<file path="config.mk">
export PLATFORM = asap7
export DESIGN_NAME = run_watchdog
export DESIGN_NICKNAME = d
export VERILOG_FILES = /design/src/rtl/run_watchdog_pkg.sv /design/src/rtl/run_watchdog_stall.sv /design/src/rtl/run_watchdog.sv
export SDC_FILE = /design/constraint.sdc
export NUM_CORES = 1
export LEC_CHECK = 0
export BUFFER_PORTS_ARGS = -buffer_cell BUFx2_ASAP7_75t_R
export CAP_MARGIN = 15
export CORE_MARGIN = 0.75
export CORE_UTILIZATION = 50
export CORNER = TC
export CTS_BUF_LIST = BUFx8_ASAP7_75t_R
export CTS_CLUSTER_DIAMETER = 20
export CTS_CLUSTER_SIZE = 12
export DETAILED_ROUTE_END_ITERATION = 8
export PLACE_DENSITY = 0.78
export SYNTH_ARGS = -nofsm -noshare
export SYNTH_HDL_FRONTEND = slang
export SYNTH_SLANG_ARGS = --single-unit
</file>
<file path="constraint.sdc">
# times in ps, capacitances in fF
create_clock -name clock -period 330 [get_ports clock]
set_input_delay 66 -clock clock [delete_from_list [all_inputs] [get_ports clock]]
set_output_delay 66 -clock clock [all_outputs]
set_load 10 [all_outputs]
</file>
<file path="src/rtl/run_watchdog_pkg.sv">
// Shared types and constants for the run watchdog and its stall detector.
package run_watchdog_pkg;

    // Run controller states; encoding is visible to debug paths, so it is fixed.
    typedef enum logic [1:0] {
        ST_IDLE = 2'd0,
        ST_HOLD = 2'd1,
        ST_RUN  = 2'd2,
        ST_DONE = 2'd3
    } state_t;

    localparam int unsigned DEFAULT_MAX_CYCLES  = 500;
    localparam int unsigned DEFAULT_STALL_LIMIT = 16;

    // Bits needed to hold values 0..n-1, never less than one bit.
    function automatic int unsigned cnt_width(input int unsigned n);
        return (n > 1) ? $clog2(n) : 1;
    endfunction

endpackage

</file>
<file path="src/rtl/run_watchdog_stall.sv">
// Detects a stuck PC: flags the valid sample at which the run of repeated
// PC values would reach STALL_LIMIT. Invalid samples leave all state alone.
module pc_stall_detector
    import run_watchdog_pkg::*;
#(
    parameter int unsigned PC_W        = 32,
    parameter int unsigned STALL_LIMIT = DEFAULT_STALL_LIMIT
) (
    input  logic            clock,
    input  logic            reset,
    input  logic            clear,
    input  logic [PC_W-1:0] pc,
    input  logic            pc_valid,
    output logic            stall_hit,
    output logic [PC_W-1:0] last_pc
);

    localparam int unsigned     SW     = cnt_width(STALL_LIMIT);
    localparam logic [SW-1:0]   HIT_AT = (STALL_LIMIT > 0) ? SW'(STALL_LIMIT - 1) : '0;

    logic [SW-1:0]   r_stall_cnt;
    logic [PC_W-1:0] r_last_pc;
    logic            r_last_valid;
    logic            w_same;

    assign w_same    = pc_valid && r_last_valid && (pc == r_last_pc);
    assign stall_hit = (STALL_LIMIT != 0) && w_same && (r_stall_cnt == HIT_AT);
    assign last_pc   = r_last_pc;

    // Track the last valid PC and how many times in a row it has repeated.
    // The counter saturates one short of the limit; the hit itself ends the run.
    always_ff @(posedge clock) begin
        if (reset || clear) begin
            r_stall_cnt  <= '0;
            r_last_pc    <= '0;
            r_last_valid <= 1'b0;
        end else if (pc_valid) begin
            if (!r_last_valid) begin
                r_last_pc    <= pc;
                r_last_valid <= 1'b1;
                r_stall_cnt  <= '0;
            end else if (pc == r_last_pc) begin
                if (r_stall_cnt != HIT_AT)
                    r_stall_cnt <= r_stall_cnt + 1'b1;
            end else begin
                r_stall_cnt <= '0;
                r_last_pc   <= pc;
            end
        end
    end

endmodule

</file>
<file path="src/rtl/run_watchdog.sv">
// Run controller: holds the processor in reset, releases it, counts run
// cycles and stops on a cycle budget or a stuck PC, latching the results.
module run_watchdog
    import run_watchdog_pkg::*;
#(
    parameter int unsigned CYCLE_W      = 32,
    parameter int unsigned PC_W         = 32,
    parameter int unsigned MAX_CYCLES   = DEFAULT_MAX_CYCLES,
    parameter int unsigned STALL_LIMIT  = DEFAULT_STALL_LIMIT,
    parameter int unsigned RESET_CYCLES = 4
) (
    input  logic               clock,
    input  logic               reset,
    input  logic               start,
    input  logic [PC_W-1:0]    pc,
    input  logic               pc_valid,
    output logic               proc_reset,
    output logic               running,
    output logic [CYCLE_W-1:0] cycle_count,
    output logic               timeout,
    output logic               halted,
    output logic               done,
    output logic [PC_W-1:0]    final_pc
);

    localparam int unsigned        HW         = cnt_width(RESET_CYCLES);
    localparam logic [HW-1:0]      HOLD_LOAD  = (RESET_CYCLES > 0) ? HW'(RESET_CYCLES - 1) : '0;
    localparam logic [CYCLE_W-1:0] LAST_CYCLE = (MAX_CYCLES > 0) ? CYCLE_W'(MAX_CYCLES - 1) : '0;

    state_t             r_state;
    logic [HW-1:0]      r_hold_cnt;
    logic               r_proc_reset;
    logic               r_running;
    logic [CYCLE_W-1:0] r_cycle_count;
    logic               r_timeout;
    logic               r_halted;
    logic               r_done;

    logic               w_in_run;
    logic               w_sample_valid;
    logic               w_restart;
    logic               w_stall_hit;
    logic               w_timeout_hit;
    logic [CYCLE_W-1:0] w_cycle_next;
    logic [PC_W-1:0]    w_last_pc;

    assign w_in_run       = (r_state == ST_RUN);
    assign w_sample_valid = w_in_run && pc_valid;
    assign w_restart      = start && ((r_state == ST_IDLE) || (r_state == ST_DONE));
    assign w_timeout_hit  = (MAX_CYCLES != 0) && w_in_run && (r_cycle_count == LAST_CYCLE);
    assign w_cycle_next   = (r_cycle_count == '1) ? r_cycle_count : r_cycle_count + 1'b1;

    // PC samples only count while the processor is actually running.
    pc_stall_detector #(
        .PC_W        (PC_W),
        .STALL_LIMIT (STALL_LIMIT)
    ) u_stall (
        .clock     (clock),
        .reset     (reset),
        .clear     (w_restart),
        .pc        (pc),
        .pc_valid  (w_sample_valid),
        .stall_hit (w_stall_hit),
        .last_pc   (w_last_pc)
    );

    // Run FSM with registered outputs; a start from IDLE or DONE clears the
    // previous run's results on the same edge that enters HOLD.
    always_ff @(posedge clock) begin
        if (reset) begin
            r_state       <= ST_IDLE;
            r_hold_cnt    <= '0;
            r_proc_reset  <= 1'b1;
            r_running     <= 1'b0;
            r_cycle_count <= '0;
            r_timeout     <= 1'b0;
            r_halted      <= 1'b0;
            r_done        <= 1'b0;
        end else begin
            case (r_state)
                ST_IDLE, ST_DONE: begin
                    r_proc_reset <= 1'b1;
                    r_running    <= 1'b0;
                    if (start) begin
                        r_state       <= ST_HOLD;
                        r_hold_cnt    <= HOLD_LOAD;
                        r_cycle_count <= '0;
                        r_timeout     <= 1'b0;
                        r_halted      <= 1'b0;
                        r_done        <= 1'b0;
                    end
                end
                ST_HOLD: begin
                    if (r_hold_cnt == '0) begin
                        r_state      <= ST_RUN;
                        r_proc_reset <= 1'b0;
                        r_running    <= 1'b1;
                    end else begin
                        r_hold_cnt <= r_hold_cnt - 1'b1;
                    end
                end
                ST_RUN: begin
                    r_cycle_count <= w_cycle_next;
                    if (w_timeout_hit || w_stall_hit) begin
                        r_state      <= ST_DONE;
                        r_running    <= 1'b0;
                        r_proc_reset <= 1'b1;
                        r_done       <= 1'b1;
                        r_timeout    <= w_timeout_hit;
                        r_halted     <= w_stall_hit;
                    end
                end
                default: begin
                    r_state <= ST_IDLE;
                end
            endcase
        end
    end

    assign proc_reset  = r_proc_reset;
    assign running     = r_running;
    assign cycle_count = r_cycle_count;
    assign timeout     = r_timeout;
    assign halted      = r_halted;
    assign done        = r_done;
    assign final_pc    = w_last_pc;

endmodule

</file>
<file path="asap7_excerpts/config.mk">
# Excerpt of asap7/config.mk
# A value set with ?= is a default, which the design's own settings replace.
export DONT_USE_CELLS          = *x1p*_ASAP7* *xp*_ASAP7*
export DONT_USE_CELLS          += SDF* ICG*
export IO_PLACER_H             ?= M4
export IO_PLACER_V             ?= M5
export MIN_ROUTING_LAYER       ?= M2
export MIN_CLK_ROUTING_LAYER   ?= M4
export MAX_ROUTING_LAYER       ?= M7
</file>
<file path="asap7_excerpts/tech.lef">
# Excerpt of asap7/lef/asap7_tech_1x_201209.lef
LAYER M2
  TYPE ROUTING ;
  DIRECTION HORIZONTAL ;
  WIDTH 0.018 ;
  PITCH 0.045 0.036 ;
END M2
LAYER M3
  TYPE ROUTING ;
  DIRECTION VERTICAL ;
  PITCH 0.036 ;
  WIDTH 0.018 ;
END M3
LAYER M4
  TYPE ROUTING ;
  DIRECTION HORIZONTAL ;
  PITCH 0.048 ;
  WIDTH 0.024 ;
END M4
LAYER M5
  TYPE ROUTING ;
  DIRECTION VERTICAL ;
  PITCH 0.048 ;
  WIDTH 0.024 ;
END M5
LAYER M6
  TYPE ROUTING ;
  DIRECTION HORIZONTAL ;
  PITCH 0.064 ;
  WIDTH 0.032 ;
END M6
LAYER M7
  TYPE ROUTING ;
  DIRECTION VERTICAL ;
  PITCH 0.064 ;
  WIDTH 0.032 ;
  TYPE ROUTING ;
  DIRECTION VERTICAL ;
END M7
# Excerpt of asap7/lef/asap7sc7p5t_28_R_1x_220121a.lef
SITE asap7sc7p5t
  CLASS CORE ;
  SIZE 0.054 BY 0.270 ;
END asap7sc7p5t
</file>
<file path="asap7_excerpts/setRC.tcl">
# Excerpt of asap7/setRC.tcl
# kohm/um and fF/um, for estimates until the routed wires are extracted.
set_layer_rc -layer M2 -resistance 4.62311E-02 -capacitance 1.84542E-01
set_layer_rc -layer M3 -resistance 3.63251E-02 -capacitance 1.53955E-01
set_layer_rc -layer M4 -resistance 2.03083E-02 -capacitance 1.89434E-01
set_layer_rc -layer M5 -resistance 1.93005E-02 -capacitance 1.71593E-01
set_layer_rc -layer M6 -resistance 1.18619E-02 -capacitance 1.76146E-01
set_layer_rc -layer M7 -resistance 1.25311E-02 -capacitance 1.47030E-01
set_wire_rc -signal -resistance 3.23151E-02 -capacitance 1.73323E-01
set_wire_rc -clock -resistance 5.13971E-02 -capacitance 1.44549E-01
</file>
<file path="asap7_excerpts/cells.lib">
/* Excerpt of the cell library that the flow read, with its values unchanged. It holds, for a
   selection of cell families, the type with the most total area after synthesis (run 1). It also
   covers part of the worst setup path after synthesis (run 1). Some of that path's arcs have their
   delay table, with only the index points near the path's slews and loads. Further tables are
   examples, with their first few index points only. All files have the units and conditions of the
   first. Everything else is left out. */
/* asap7/lib/NLDM/asap7sc7p5t_AO_RVT_TT_nldm_211120.lib.gz */
library (asap7sc7p5t_AO_RVT_TT_nldm_211120) {
  delay_model : table_lookup;
  capacitive_load_unit (1,ff);
  leakage_power_unit : "1pW";
  time_unit : "1ps";
  voltage_unit : "1V";
  input_threshold_pct_fall : 50;
  input_threshold_pct_rise : 50;
  nom_temperature : 25;
  nom_voltage : 0.7;
  output_threshold_pct_fall : 50;
  output_threshold_pct_rise : 50;
  slew_lower_threshold_pct_fall : 10;
  slew_lower_threshold_pct_rise : 10;
  slew_upper_threshold_pct_fall : 90;
  slew_upper_threshold_pct_rise : 90;
  operating_conditions (PVT_0P7V_25C) {
    process : 1;
    temperature : 25;
    voltage : 0.7;
  }
  lu_table_template (delay_template_7x7_x1) {
    variable_1 : input_net_transition;
    variable_2 : total_output_net_capacitance;
  }
  cell (AO21x1_ASAP7_75t_R) {
    area : 0.08748;
    pin (Y) {
      direction : output;
      function : "(A1 * A2) + (B)";
      max_capacitance : 46.08;
      timing () {
        related_pin : "A1";
        timing_sense : positive_unate;
        timing_type : combinational;
        cell_fall (delay_template_7x7_x1) {
          index_1 ("10, 20, 40");
          index_2 ("1.44, 2.88, 5.76");
          values ( \
            "24.2102, 29.479, 39.152", \
            "27.4572, 32.7291, 42.4191", \
            "33.0527, 38.3962, 48.1216" \
          );
        }
      }
    }
    pin (A1) {
      direction : input;
      capacitance : 0.556025;
    }
    pin (A2) {
      direction : input;
      capacitance : 0.57002;
    }
    pin (B) {
      direction : input;
      capacitance : 0.570737;
    }
  }
}
/* asap7/lib/NLDM/asap7sc7p5t_INVBUF_RVT_TT_nldm_220122.lib.gz */
library (asap7sc7p5t_INVBUF_RVT_TT_nldm_211120) {
  lu_table_template (delay_template_7x7_x1) {
    variable_1 : input_net_transition;
    variable_2 : total_output_net_capacitance;
  }
  cell (BUFx3_ASAP7_75t_R) {
    area : 0.08748;
    pin (Y) {
      direction : output;
      function : "A";
      max_capacitance : 92.16;
      timing () {
        related_pin : "A";
        timing_sense : positive_unate;
        timing_type : combinational;
        cell_fall (delay_template_7x7_x1) {
          index_1 ("10, 20");
          index_2 ("5.76, 11.52, 23.04");
          values ( \
            "24.3236, 30.9962, 43.6936", \
            "27.9728, 34.4761, 47.1618" \
          );
        }
      }
    }
    pin (A) {
      direction : input;
      capacitance : 0.62959;
    }
  }
  cell (BUFx6f_ASAP7_75t_R) {
    area : 0.1458;
    pin (Y) {
      direction : output;
      function : "A";
      max_capacitance : 184.32;
      timing () {
        related_pin : "A";
        timing_sense : positive_unate;
        timing_type : combinational;
        cell_fall (delay_template_7x7_x1) {
          index_1 ("10, 20");
          index_2 ("2.88, 5.76, 11.52, 23.04");
          values ( \
            "17.6858, 19.9362, 23.7036, 30.4251", \
            "21.2604, 23.4789, 27.2467, 33.9522" \
          );
        }
      }
    }
    pin (A) {
      direction : input;
      capacitance : 1.20287;
    }
  }
  cell (INVx1_ASAP7_75t_R) {
    area : 0.04374;
    leakage_power () {
      value : 51.1588;
    }
    pin (Y) {
      direction : output;
      function : "!A";
      max_capacitance : 46.08;
    }
    pin (A) {
      direction : input;
      capacitance : 0.619928;
    }
  }
}
/* asap7/lib/NLDM/asap7sc7p5t_OA_RVT_TT_nldm_211120.lib.gz */
library (asap7sc7p5t_OA_RVT_TT_nldm_211120) {
  lu_table_template (delay_template_7x7_x1) {
    variable_1 : input_net_transition;
    variable_2 : total_output_net_capacitance;
  }
  cell (OA211x2_ASAP7_75t_R) {
    area : 0.11664;
    leakage_power () {
      value : 158.446;
    }
    pin (Y) {
      direction : output;
      function : "(A1 * B * C) + (A2 * B * C)";
      max_capacitance : 92.16;
    }
    pin (A1) {
      direction : input;
      capacitance : 0.488092;
    }
    pin (A2) {
      direction : input;
      capacitance : 0.516908;
    }
    pin (B) {
      direction : input;
      capacitance : 0.393812;
    }
    pin (C) {
      direction : input;
      capacitance : 0.404454;
    }
  }
  cell (OA21x2_ASAP7_75t_R) {
    area : 0.10206;
    pin (Y) {
      direction : output;
      function : "(A1 * B) + (A2 * B)";
      max_capacitance : 92.16;
      timing () {
        related_pin : "A2";
        timing_sense : positive_unate;
        timing_type : combinational;
        cell_fall (delay_template_7x7_x1) {
          index_1 ("10, 20, 40, 80");
          index_2 ("1.44, 2.88");
          values ( \
            "25.1128, 28.5773", \
            "28.2634, 31.7266", \
            "34.282, 37.7652", \
            "42.9291, 46.6267" \
          );
        }
      }
    }
    pin (A1) {
      direction : input;
      capacitance : 0.554684;
    }
    pin (A2) {
      direction : input;
      capacitance : 0.584891;
    }
    pin (B) {
      direction : input;
      capacitance : 0.572654;
    }
  }
}
/* asap7/lib/NLDM/asap7sc7p5t_SEQ_RVT_TT_nldm_220123.lib */
library (asap7sc7p5t_SEQ_RVT_TT_nldm_220123) {
  lu_table_template (delay_template_7x7) {
    variable_1 : input_net_transition;
    variable_2 : total_output_net_capacitance;
  }
  power_lut_template (passive_power_template_7x1) {
    variable_1 : input_transition_time;
  }
  cell (DFFHQNx1_ASAP7_75t_R) {
    area : 0.2916;
    leakage_power () {
      value : 229.737;
    }
    pin (QN) {
      direction : output;
      function : "IQN";
      max_capacitance : 46.08;
      timing () {
        related_pin : "CLK";
        timing_sense : non_unate;
        timing_type : rising_edge;
        cell_fall (delay_template_7x7) {
          index_1 ("5, 10, 20");
          index_2 ("1.44, 2.88");
          values ( \
            "50.6291, 58.9449", \
            "52.3665, 60.6831", \
            "55.6394, 63.9543" \
          );
        }
      }
    }
    pin (CLK) {
      direction : input;
      capacitance : 0.474736;
      internal_power () {
        when : "(!D * !QN)";
        fall_power (passive_power_template_7x1) {
          index_1 ("5, 10, 20");
          values ( \
            "0.573837, 0.570405, 0.564506" \
          );
        }
      }
    }
    pin (D) {
      direction : input;
      capacitance : 0.558822;
    }
    ff (IQN,IQNN) {
      clocked_on : "CLK";
      next_state : "!D";
    }
  }
}
/* asap7/lib/NLDM/asap7sc7p5t_SIMPLE_RVT_TT_nldm_211120.lib.gz */
library (asap7sc7p5t_SIMPLE_RVT_TT_nldm_211120) {
  lu_table_template (delay_template_7x7_x1) {
    variable_1 : input_net_transition;
    variable_2 : total_output_net_capacitance;
  }
  cell (NAND2x1_ASAP7_75t_R) {
    area : 0.08748;
    leakage_power () {
      value : 91.2355;
    }
    pin (Y) {
      direction : output;
      function : "(!A) + (!B)";
      max_capacitance : 46.08;
    }
    pin (A) {
      direction : input;
      capacitance : 0.990183;
    }
    pin (B) {
      direction : input;
      capacitance : 0.990331;
    }
  }
  cell (OR3x2_ASAP7_75t_R) {
    area : 0.10206;
    pin (Y) {
      direction : output;
      function : "(A) + (B) + (C)";
      max_capacitance : 92.16;
      timing () {
        related_pin : "A";
        timing_sense : positive_unate;
        timing_type : combinational;
        cell_fall (delay_template_7x7_x1) {
          index_1 ("5, 10, 20");
          index_2 ("2.88, 5.76, 11.52");
          values ( \
            "36.8597, 43.4766, 54.4898", \
            "37.9103, 44.5326, 55.5677", \
            "40.5017, 47.1283, 58.1856" \
          );
        }
      }
    }
    pin (A) {
      direction : input;
      capacitance : 0.59146;
    }
    pin (B) {
      direction : input;
      capacitance : 0.551112;
    }
    pin (C) {
      direction : input;
      capacitance : 0.58047;
    }
  }
  cell (OR4x1_ASAP7_75t_R) {
    area : 0.10206;
    pin (Y) {
      direction : output;
      function : "(A) + (B) + (C) + (D)";
      max_capacitance : 46.08;
      timing () {
        related_pin : "B";
        timing_sense : positive_unate;
        timing_type : combinational;
        cell_fall (delay_template_7x7_x1) {
          index_1 ("10, 20, 40, 80");
          index_2 ("0.72, 1.44, 2.88");
          values ( \
            "35.3552, 39.434, 46.0291", \
            "37.5363, 41.6042, 48.1986", \
            "42.1769, 46.2311, 52.866", \
            "49.3899, 53.6617, 60.4896" \
          );
        }
      }
    }
    pin (A) {
      direction : input;
      capacitance : 0.596175;
    }
    pin (B) {
      direction : input;
      capacitance : 0.551855;
    }
    pin (C) {
      direction : input;
      capacitance : 0.547777;
    }
    pin (D) {
      direction : input;
      capacitance : 0.567232;
    }
  }
  cell (XNOR2x2_ASAP7_75t_R) {
    area : 0.16038;
    leakage_power () {
      value : 236.537;
    }
    pin (Y) {
      direction : output;
      function : "(A * B) + (!A * !B)";
      max_capacitance : 92.16;
    }
    pin (A) {
      direction : input;
      capacitance : 0.972655;
    }
    pin (B) {
      direction : input;
      capacitance : 0.940348;
    }
  }
}
</file>
# Use of the excerpt's cells after synthesis (run 1)
synth_cell_usage:
  columns: ["cell", "n", "area_um2"]
  rows:
  - ["DFFHQNx1", 78, 22.745]
  - ["OA211x2", 39, 4.549]
  - ["XNOR2x2", 25, 4.010]
  - ["INVx1", 89, 3.893]
  - ["NAND2x1", 44, 3.849]
  - ["AO21x1", 23, 2.012]
  - ["OR4x1", 19, 1.939]
  - ["OA21x2", 9, 0.919]
  - ["BUFx6f", 3, 0.437]
  - ["BUFx3", 2, 0.175]
  - ["OR3x2", 1, 0.102]
  - ["types not in the excerpt (21)", 167, 16.811]
  - ["all cells", 499, 61.440]

# Worst setup path after synthesis (run 1), arc by arc
# OpenSTA, ideal clock, no wires.
synth_launch:
  path_type: "reg2reg"
  launch_clock_arrival_ps: 0.0
synth_arcs:
  columns: ["cell", "pins", "edge_in_out", "input_transition_ps", "fanout", "output_load_fF", "cell_delay_ps"]
  rows:
  - ["DFFHQNx1", "CLK->QN", "rise->fall", 0.0, 5, 2.77, 56.6]
  - ["OR4x1", "B->Y", "fall->fall", 34.2, 1, 1.20, 43.6]
  - ["BUFx6f", "A->Y", "fall->fall", 17.7, 8, 5.31, 22.3]
  - ["OR4x1", "B->Y", "fall->fall", 10.8, 1, 1.20, 38.3]
  - ["BUFx6f", "A->Y", "fall->fall", 17.6, 9, 6.34, 23.0]
  - ["OR3x2", "A->Y", "fall->fall", 12.0, 5, 3.92, 40.8]
  - ["OA21x2", "A2->Y", "fall->fall", 23.2, 1, 1.20, 28.6]
  - ["BUFx6f", "A->Y", "fall->fall", 10.7, 8, 5.41, 19.9]
  - ["BUFx3", "A->Y", "fall->fall", 10.9, 10, 6.75, 25.8]
  - ["AO21x1", "A1->Y", "fall->fall", 19.6, 2, 2.08, 29.7]
  - ["OAI21x1", "A2->Y", "fall->rise", 18.9, 1, 0.56, 13.2]
synth_capture:
  arrival_time_ps: 341.8
  required_ps: 308.4
  slack_ps: -33.3

==> metrics.md, run 1 <==
| Metric | Value |
|---|---|
| Clk_skew | `between 3 and 4 ps` |
| Fmax | `2890 MHz` |
| Initial core utilization | `0.514` |
| DIE WIDTH | `12.6 um` |
| WHS Path Cells | `2` |
| Top cell type's share of synthesized area | `0.370` |
| Seq/Total Area, Yosys | `0.370` |
| Simple logic cell fraction of the synthesized area | `0.249` |
| Sequential share of power | `0.364` |
| Filler Cell Count | `630` |
| Share of layout cells above drive strength 1 | `0.458` |
| Die ar. | `158 um2` |
| CTS tree | `done` |
| Worst-path clk slew | `16 ps` |
| Fin nets | `between 700 and 800` |
| Routed len/inst | `1.89 um` |
| Synth Warn # | `1` |
| Top-count cell post-synth | `INVx1` |
| Flop2flop setup slack | `-16 ps` |
| Mapped cell area | `61.4 um2` |
| Crit-path max cell delay | `approximately 57 ps` |
| Critical path's slowest cell | `DFFHQNx1` |
| Avg Inst Size Synth | `0.123 um2` |
| Sw Share | `0.332` |
| RSZ-0062 raised after global routing | `true` |
| CTS Hold Bufs | `0` |
| Post-synth net total | `~540` |
| Setup WS pre-CTS | `-39.2 ps` |
| Reg-to-reg startpoint | `u_stall.last_pc[6]$_SDFFE_PP0P_` |
| DRT M2 WL | `537 um` |
| Leakage | `87.9 nW` |
| Via/cell ratio | `6.82` |
| Period minus WS final | `346 ps` |
| R2r endpoint | `u_stall.last_pc[7]$_SDFFE_PP0P_` |
| Skew-Pair Late Insertion Delay | `54 ps` |
| Area leader, netlist | `DFFHQNx1` |
| Buffers plus inverters on the worst setup path | `2` |
| RePlAce Congestion | `around 0.58` |
| Height of the die | `around 13 um` |
| Via count | `between 5000 and 6000` |
| Critical path class | `flip-flop to flip-flop` |
| Setup violators final | `45` |
| Post-synthesis compound-gate area fraction | `0.217` |
| Synth Instances | `between 400 and 500` |
| Final WL | `1440 um` |
| Fin. Hold Viols | `0` |
| Commonest cells post-synth | `INVx1 (89), DFFHQNx1 (78), NAND2x1 (44)` |
| FFs w/ async S/R, synth | `0` |
| Final Cycle Share | `1.05` |
| Final ANT Viol Nets | `0` |
| N_diodes | `0` |
| Hold Path Origin | `pc[11]` |
| Synth Flop Type | `DFFHQNx1` |
| Initial DRC count | `127` |
| Data arrival time of the worst path | `slightly below 400 ps` |
| Crit path max-delay family | `simple AND/OR/NAND/NOR gates` |
| Post-layout util | `0.680` |
| Unique masters post-synth | `32` |
| DP Wirelength | `1040 um` |
| Synthesis-to-finish area growth | `32.4%` |
| Status | `complete, but fails checks` |
| Critical Path Fanout Max | `9` |
| GRT overflow | `0` |
| Largest net degree at the start of global routing | `23` |
| Largest family of logic cells by synthesized area | `simple AND/OR/NAND/NOR gates` |
| M4 wire length | `143 um` |
| Rel. slew slack | `0.706` |
| Clock power share | `0.257` |
| CTS Buffer Depth | `2` |
| First-pass GRT wire length | `between 2000 and 2500 um` |
| # port buffers | `104` |
| Post-synthesis adder-cell area fraction | `0` |
| Switching Power | `0.000294 W` |
| Final Slew Violations | `0` |
| Total power | `roughly 0.0009 W` |
| Synthesized flop and latch total | `a little under 80` |
| Clk sinks | `78` |
| Worst Hold End | `u_stall.last_pc[11]$_SDFFE_PP0P_` |
| Core Rows | `40` |
| H-tree lvl count | `3` |
| Total CTS buffers | `9` |
| 1st-pass router iterations | `4` |
| Drt drc | `0` |
| Post-placement cell area | `between 70 and 80 um2` |
| Max-cap violations | `0` |
| Combinational Power Share | `0.379` |
| Overall routing resource usage | `0.111` |
| Hold Path Class | `input pin to flip-flop` |
| Startpoint Class | `flip-flop` |
| I/O pins | `105` |
| Design internal power | `0.000592 W` |
| VDD IR max | `0.00579 V` |
| Failing checks | `negative setup slack` |
| TNS Setup | `-504 ps` |
| Cell Pwr Density | `around 11000 nW/um2` |
| Fin worst setup slack | `-16.2 ps` |
| Crit-path cells | `XNOR2x2 > OR4x1 > OR5x1 > OR3x1 > OAI21x1 > BUFx6f > BUFx24 > NAND2x1 > OA211x2` |
| Area share of xor/xnor cells in the synthesized design | `0.0653` |
| R2R depth | `9` |
| Vias in the first global route | `around 5100` |
| Least-Margin Pin Slew | `about 94 ps` |
| Crit end category | `flip-flop` |
| Worst Path Required | `379 ps` |
| Root Driver | `BUFx8` |
| M3 wire len | `about 720 um` |
| Leading post-synthesis cells by cell area | `DFFHQNx1 (37%), OA211x2 (7.4%), XNOR2x2 (6.5%)` |
| Design Area, Final | `81.4 um2` |
| Core ar. | `between 100 and 150 um2` |
-- state kept, by name, summed over array words and instances, names as in the netlist --
name                  cells
cycle_count              32
r_hold_cnt                2
r_state                   2
done                      1
proc_reset                1
halted                    1
timeout                   1
u_stall.r_stall_cnt       4
running                   1
u_stall.r_last_valid      1
u_stall.last_pc          32
-- power groups by stage --
stage	Clock (W)	Sequential, W	Combinational [W]
6_report	0.000228	0.000323	0.000336
5_1_grt	0.000238	0.000323	0.000348
4_1_cts	0.000228	0.000323	0.000330
3_5_place_dp	0	0.000332	0.000306
3_3_place_gp	0	0.000332	0.000303
2_1_floorplan	0	0.000332	0.000240
-- repair_timing --
| action | 4_1_cts | 5_1_grt |
|---|---|---|
| setup buffers | 2 | 1 |
| gates resized for setup | 12 | 4 |
| gates cloned | 6 | 1 |
| pin swaps | 12 | 25 |
| endpoints found under the setup margin | 43 | 71 |
-- layer usage --
layer / global-route usage / part of all wire / vias up
M1: - / - / 2063
M2: 0.237 / 0.37 / 2731
M3: 0.231 / 0.50 / 341
M4: 0.0360 / 0.099 / 55
M5: 0.0327 / 0.026 / 0
M6: 0 / 0 / 0
M7: 0 / 0 / -
-- placed cells by master, fill, tap and decap left out, types with 4 or more instances in the layout --
cell      count
BUFx2       104
INVx1        85
DFFHQNx1     78
BUFx3        73
OA211x2      39
NAND2x1      36
NOR2x1       27
XNOR2x2      25
OR3x1        23
AO21x1       23
OR4x1        19
AND3x1       15
OAI21x1      13
BUFx8        12
AND4x1       10
OA21x2        9
AOI21x1       9
AO32x1        8
NAND2x2       8
OR2x2         7
BUFx6f        7
AND2x2        6
OR5x1         6
INVx2         4
AO21x2        4
AND5x1        4
AO22x1        4
-- metrics by stage --
stage	std cells	hold slack (ps)
after global placement	736	54.2
after global routing	761	42.7
final	761	45.6
after floorplan	499	51.2
after detailed placement	736	55.1
after CTS	759	44.4
-- layout make-up --
class / count / area, um2 / area share
clock buffers: 12 / 2.10 / 0.0258
multi-input cells: 309 / 33.2 / 0.409
clock inverters: 3 / 0.219 / 0.00269
flip-flops and latches: 78 / 22.7 / 0.280
well taps: 80 / 2.33 / 0.0287
repair buffers: 190 / 16.8 / 0.206
inverters: 89 / 3.95 / 0.0486
-- worst max-delay path by stage --
stage / start / end / depth (start not counted)
after global placement: pc[21] / done$_SDFFE_PP0P_ / 8
final: u_stall.last_pc[6]$_SDFFE_PP0P_ / u_stall.last_pc[7]$_SDFFE_PP0P_ / 9
after floorplan: cycle_count[1]$_SDFFE_PP0P_ / cycle_count[25]$_SDFFE_PP0P_ / 11
after detailed placement: pc[21] / done$_SDFFE_PP0P_ / 8
after global routing: u_stall.last_pc[6]$_SDFFE_PP0P_ / u_stall.last_pc[16]$_SDFFE_PP0P_ / 9
after CTS: u_stall.last_pc[6]$_SDFFE_PP0P_ / done$_SDFFE_PP0P_ / 7
-- cell families (layout without fill, tap and decap cells) --
group | count (synthesis) | in the layout
xor+xnor | 25 | 25
compound gates | 118 | 118
flops | 78 | 78
simple gates | 165 | 166
buf+inv | 113 | 294
Power figures use the tool's default switching activity.
==> inputs of run 2 (changes only) <==
CORE_MARGIN = 1   (was 0.75)
==> metrics.md, run 2 (synthesis gave the netlist of run 1 again) <==
| Metric | Value |
|---|---|
| Fin. Hold Viols | `0 (unchanged)` |
| Vias in the first global route | `4935 (-2.7%)` |
| Filler Cell Count | `633 (+0.48%)` |
| Status | `complete, but fails checks` |
| Initial core utilization | `0.516 (+0.00252)` |
| Final Cycle Share | `1.05 (about the same)` |
| Footprint of the multi-input gates | `32.7 um2 (-1.7%)` |
| Leakage | `82.9 nW (-5.7%)` |
| # port buffers | `104 (unchanged)` |
| H-tree lvl count | `3 (unchanged)` |
| Crit end category | `flip-flop` |
| CTS Hold Bufs | `0 (unchanged)` |
| Final WL | `1410 um (-2.4%)` |
| Flop2flop setup slack | `-16 ps (about the same)` |
| I/O pins | `105 (unchanged)` |
| Clk sinks | `78 (unchanged)` |
| Commonest non-fill, non-tap cell in the layout | `BUFx2` |
| Rel. slew slack | `0.715 (+0.00937)` |
| First-pass GRT wire length | `2220 um (-4.2%)` |
| Die ar. | `171 um2 (+8.1%)` |
| Commonest non-fill, non-tap cells in the layout | `BUFx2 (105), INVx1 (85), DFFHQNx1 (78), BUFx3 (66), NAND2x1 (43)` |
| Via count | `5191 (+0.019%)` |
| Fin worst setup slack | `-16.0 ps (+0.202 ps)` |
| Cell Pwr Density | `11000 nW/um2 (+1.3%)` |
| Routed len/inst | `1.88 um (-0.79%)` |
| Largest net degree at the start of global routing | `43 (+87%)` |
| Hold Path Class | `input pin to flip-flop` |
| RePlAce Congestion | `0.574 (-0.83%)` |
| Sequential Area | `22.7 um2 (unchanged)` |
| Setup violators final | `42 (-6.7%)` |
| Total placed cells including tap cells | `724 (-1.6%)` |
| Post-placement cell area | `75.5 um2 (-1.4%)` |
| Via/cell ratio | `6.93 (+1.6%)` |
| Max-cap violations | `0 (unchanged)` |
| VDD IR max | `0.00656 V (+13%)` |
| CTS tree | `done` |
| Least-Margin Pin Slew | `91.2 ps (-3.00 ps)` |
| Design Area, Final | `79.2 um2 (-2.7%)` |
| Setup WS pre-CTS | `-39.1 ps (+0.0805 ps)` |
| Share of layout cells above drive strength 1 | `0.436 (-0.0217)` |
| Worst-path clk slew | `16 ps (about the same)` |
| Fmax | `2890 MHz (about the same)` |
| Final ANT Viol Nets | `0 (unchanged)` |
| N_diodes | `0 (unchanged)` |
| Non-filler cells, final | `749 (-1.6%)` |
| Data arrival time of the worst path | `388 ps (-6 ps)` |
| Skew-Pair Late Insertion Delay | `54 ps (about the same)` |
| Final Slew Violations | `0 (unchanged)` |
| Worst Path Required | `372 ps (-6 ps)` |
| Total power | `0.000874 W (-1.4%)` |
| Synthesis-to-finish area growth | `28.9%` |
| TNS Setup | `-506 ps (-2.20 ps)` |
| Root Driver | `BUFx8` |
| CTS Buffer Depth | `2 (unchanged)` |
| Drt drc | `0 (unchanged)` |
| M4 wire length | `182 um (+27%)` |
| Critical Path Fanout Max | `11 (+2)` |
| Core Rows | `40 (unchanged)` |
| DP Wirelength | `1050 um (+1.4%)` |
| 1st-pass router iterations | `4 (unchanged)` |
| GRT overflow | `0 (unchanged)` |
| Initial DRC count | `75 (-41%)` |
| DIE WIDTH | `13.1 um (+4.0%)` |
| Critical path class | `flip-flop to flip-flop` |
| DRT M2 WL | `500 um (-6.9%)` |
| Startpoint Class | `flip-flop` |
| Total CTS buffers | `9 (unchanged)` |
| Core ar. | `119 um2 (-0.49%)` |
| Period minus WS final | `346 ps (-0.202 ps)` |
| M3 wire len | `677 um (-6.2%)` |
| Failing checks | `negative setup slack` |
| Height of the die | `13.1 um (+4.0%)` |
| Overall routing resource usage | `0.101 (-0.00928)` |
| RSZ-0062 raised after global routing | `true` |
| Fin nets | `700 (-1.8%)` |
| Clk_skew | `2.85 ps (-0.291 ps)` |
==> run 2: layout make-up <==
cell class	instances	area share
sequential	78	0.287
tap	80	0.0295
inverter	89	0.0499
timing repair buffer	178	0.190
multi-input combinational	308	0.413
clock inverter	3	0.00239
clock buffer	13	0.0287
==> run 2: where the power goes <==
part / total (W) / internal [W] / switching, W
sequential: 0.000323 / 0.000310 / 0.0000136
combinational: 0.000315 / 0.000142 / 0.000172
clock: 0.000236 / 0.000135 / 0.000101
==> run 2: final timing paths <==
| check | endpoint | cells past startpoint | from |
|---|---|---|---|
| worst max-delay path | u_stall.last_pc[20]$_SDFFE_PP0P_ | 8 | u_stall.last_pc[6]$_SDFFE_PP0P_ |
| worst min-delay path | u_stall.last_pc[3]$_SDFFE_PP0P_ | 2 | pc[3] |
| worst max register to register | u_stall.last_pc[20]$_SDFFE_PP0P_ | 8 | u_stall.last_pc[6]$_SDFFE_PP0P_ |
| worst min register to register | u_stall.r_last_valid$_SDFFE_PP0P_ | 1 | u_stall.r_last_valid$_SDFFE_PP0P_ |
==> run 2: through the flow <==
step	hold slack (ps)	utilization
floorplan	51.2	-
global placement	54.2	0.635
detailed placement	56.5	0.635
CTS	44.2	0.657
global route	42.5	0.666
finish	45.4	0.666
==> run 2: critical path: stages, from the launching register on <==
cell,delay [ps]
DFFHQNx1,58
XNOR2x2,38
OR4x1,38
OR5x1,50
OR3x1,37
OAI21x1,29
BUFx3,33
BUFx16f,24
OA211x2,25
==> run 2: per-layer routing <==
| layer | GRT usage | share of wire | vias to the layer above |
|---|---|---|---|
| M1 | - | - | 2037 |
| M2 | 0.217 | 0.36 | 2706 |
| M3 | 0.203 | 0.48 | 396 |
| M4 | 0.0403 | 0.13 | 52 |
| M5 | 0.0357 | 0.035 | 0 |
| M6 | 0 | 0 | 0 |
| M7 | 0 | 0 | - |
==> run 2: what timing repair did <==
item,4_1_cts,5_1_grt
setup buffers,2,4
pin swaps,8,12
cloned,0,3
resized for setup,0,3
endpoints found under the hold margin,0,0
setup endpoints to repair,59,52
==> inputs of run 3 (changes only) <==
CORE_UTILIZATION = 30   (was 50)
GPL_ROUTABILITY_DRIVEN = 0   (was not set)
PLACE_DENSITY = not set   (was 0.78)
clock period = 360 ps   (was 330 ps; I/O delays follow)
==> metrics.md, run 3 (synthesis gave the netlist of run 1 again) <==
| Metric | Value |
|---|---|
| CTS Hold Bufs | `0 (unchanged)` |
| N_diodes | `0 (unchanged)` |
| DRT M2 WL | `585 um (+17%)` |
| Design Area, Final | `76.6 um2 (-3.3%)` |
| Total CTS buffers | `9 (unchanged)` |
| Share of layout cells above drive strength 1 | `0.404 (-0.0321)` |
| Worst-path clk slew | `18 ps (+2 ps)` |
| M3 wire len | `702 um (+3.7%)` |
| Hold slack | `50.3 ps (+4.90 ps)` |
| Fin. Hold Viols | `0 (unchanged)` |
| H-tree lvl count | `3 (unchanged)` |
| Setup violators final | `0 (-100%)` |
| Critical path's slowest cell | `DFFHQNx1` |
| CTS Buffer Depth | `2 (unchanged)` |
| M4 wire length | `159 um (-13%)` |
| Total power | `0.000759 W (-13%)` |
| Final Cycle Share | `0.976 (-0.0723)` |
| Clk_skew | `3.91 ps (+1.07 ps)` |
| Rel. slew slack | `0.672 (-0.0435)` |
| Critical path depth in cells | `8 (unchanged)` |
| VDD IR max | `0.00281 V (-57%)` |
| Commonest non-fill, non-tap cell in the layout | `BUFx2` |
| Via count | `4950 (-4.6%)` |
| Post-placement cell area | `74.4 um2 (-1.5%)` |
| Data arrival time of the worst path | `401 ps (+12 ps)` |
| Via/cell ratio | `6.63 (-4.4%)` |
| Crit-path cells | `XNOR2x2 > OR4x1 > OR5x1 > OR3x1 > OAI21x1 > BUFx10 > NAND2x1 > OA211x2` |
| # port buffers | `104 (unchanged)` |
| CTS tree | `done` |
| Cell Pwr Density | `9910 nW/um2 (-10%)` |
| Final Slew Violations | `0 (unchanged)` |
| Leakage | `75.7 nW (-8.7%)` |
| First-pass GRT wire length | `2340 um (+5.4%)` |
| Vias in the first global route | `4846 (-1.8%)` |
| Fin nets | `674 (-3.7%)` |
| Max-cap violations | `0 (unchanged)` |
| GRT overflow | `0 (unchanged)` |
| Resized Gates After CTS | `0 (unchanged)` |
| Core ar. | `200 um2 (+68%)` |
| Fmax | `2850 MHz (-1.5%)` |
| 1st-pass router iterations | `4 (unchanged)` |
| Commonest non-fill, non-tap cells in the layout | `BUFx2 (104), INVx1 (90), DFFHQNx1 (78), NAND2x1 (44), BUFx3 (44)` |
| TNS Setup | `0 ps (+506 ps)` |
| Root Driver | `BUFx8` |
| Worst Setup SP | `u_stall.last_pc[30]$_SDFFE_PP0P_` |
| Critical Path Fanout Max | `38 (+27)` |
| DIE WIDTH | `16.3 um (+25%)` |
| Skew-Pair Late Insertion Delay | `55 ps (about the same)` |
| I/O pins | `105 (unchanged)` |
| Reg-to-reg startpoint | `u_stall.last_pc[30]$_SDFFE_PP0P_` |
| Core Rows | `52 (+30%)` |
| Startpoint Class | `flip-flop` |
| Crit path to | `u_stall.last_pc[31]$_SDFFE_PP0P_` |
| Crit end category | `flip-flop` |
| Overall routing resource usage | `0.0686 (-0.0326)` |
| Drt drc | `0 (unchanged)` |
| Crit path max-delay family | `simple AND/OR/NAND/NOR gates` |
| # Post-CTS Setup Buffers | `0 (-2)` |
| Initial DRC count | `123 (+64%)` |
| Hold Path Class | `input pin to flip-flop` |
| Synthesis-to-finish area growth | `24.6%` |
| Largest net degree at the start of global routing | `39 (-9.3%)` |
| RSZ-0062 raised after global routing | `false` |
| R2R depth | `8 (unchanged)` |
| Final ANT Viol Nets | `0 (unchanged)` |
| Buffers plus inverters on the worst setup path | `1 (-1)` |
| Height of the die | `16.3 um (+25%)` |
| Period minus WS final | `351 ps (+5.44 ps)` |
| Worst Path Required | `409 ps (+37 ps)` |
| DP Wirelength | `1150 um (+9.1%)` |
| Final WL | `1480 um (+5.0%)` |
| Routed len/inst | `1.98 um (+5.3%)` |
| Initial core utilization | `0.307 (-0.209)` |
| Die ar. | `266 um2 (+55%)` |
| Clk sinks | `78 (unchanged)` |
| Status | `finished clean` |
| Critical path class | `flip-flop to flip-flop` |
| Least-Margin Pin Slew | `105 ps (+13.9 ps)` |
| Crit-path max cell delay | `58 ps (about the same)` |
| R2r endpoint | `u_stall.last_pc[31]$_SDFFE_PP0P_` |
| Flop2flop setup slack | `9 ps (+25 ps)` |
==> run 3: how the worst min path moves through the flow <==
stage	start	to	cells past startpoint	slack, ps
finish	pc[30]	u_stall.last_pc[30]$_SDFFE_PP0P_	2	50
global route	pc[22]	u_stall.last_pc[22]$_SDFFE_PP0P_	2	47
CTS	pc[26]	u_stall.last_pc[26]$_SDFFE_PP0P_	2	49
detailed placement	u_stall.r_last_valid$_SDFFE_PP0P_	u_stall.r_last_valid$_SDFFE_PP0P_	1	54
global placement	u_stall.r_last_valid$_SDFFE_PP0P_	u_stall.r_last_valid$_SDFFE_PP0P_	1	55
floorplan	u_stall.r_last_valid$_SDFFE_PP0P_	u_stall.r_last_valid$_SDFFE_PP0P_	1	51
==> run 3: per-stage QoR <==
step | cells | util | setup WS [ps]
finish | 747 | 0.383 | 8.59
global route | 747 | 0.383 | 0.760
CTS | 747 | 0.383 | 11.3
detailed placement | 731 | 0.372 | -17.6
global placement | 731 | 0.372 | -14.2
floorplan | 499 | - | -1.38
==> run 3: worst register-to-register path: cells and delay by family (launching register included) <==
| kind | cells | stage delay [ps] |
|---|---|---|
| buffers and inverters | 1 | 36 |
| AND/OR/NAND/NOR | 4 | 152 |
| XOR/XNOR | 1 | 38 |
| AO/OA/AOI/OAI | 2 | 61 |
| flip-flops | 1 | 58 |
==> run 3: layer usage <==
metal  part of all wire  track usage  up-vias
M1                    -            -     1985
M2                 0.40        0.152     2646
M3                 0.47        0.135      282
M4                 0.11       0.0313       37
M5                0.021       0.0160        0
M6                    0            0        0
M7                    0            0        -
==> run 3: final cells by class <==
class | instances | area [um2]
Clock buffer | 10 | 1.75
Clock inverter | 6 | 0.452
Fill cell | 996 | 124
Inverter | 89 | 3.89
Multi-Input combinational cell | 308 | 32.6
Sequential cell | 78 | 22.7
Tap cell | 104 | 3.03
Timing Repair Buffer | 152 | 12.1
==> run 3: where the power goes <==
part	internal [W]	leakage [nW]	switching (W)
registers	0.000283	17.1	0.0000130
clock network	0.000101	2.87	0.0000995
logic	0.000109	55.8	0.000153
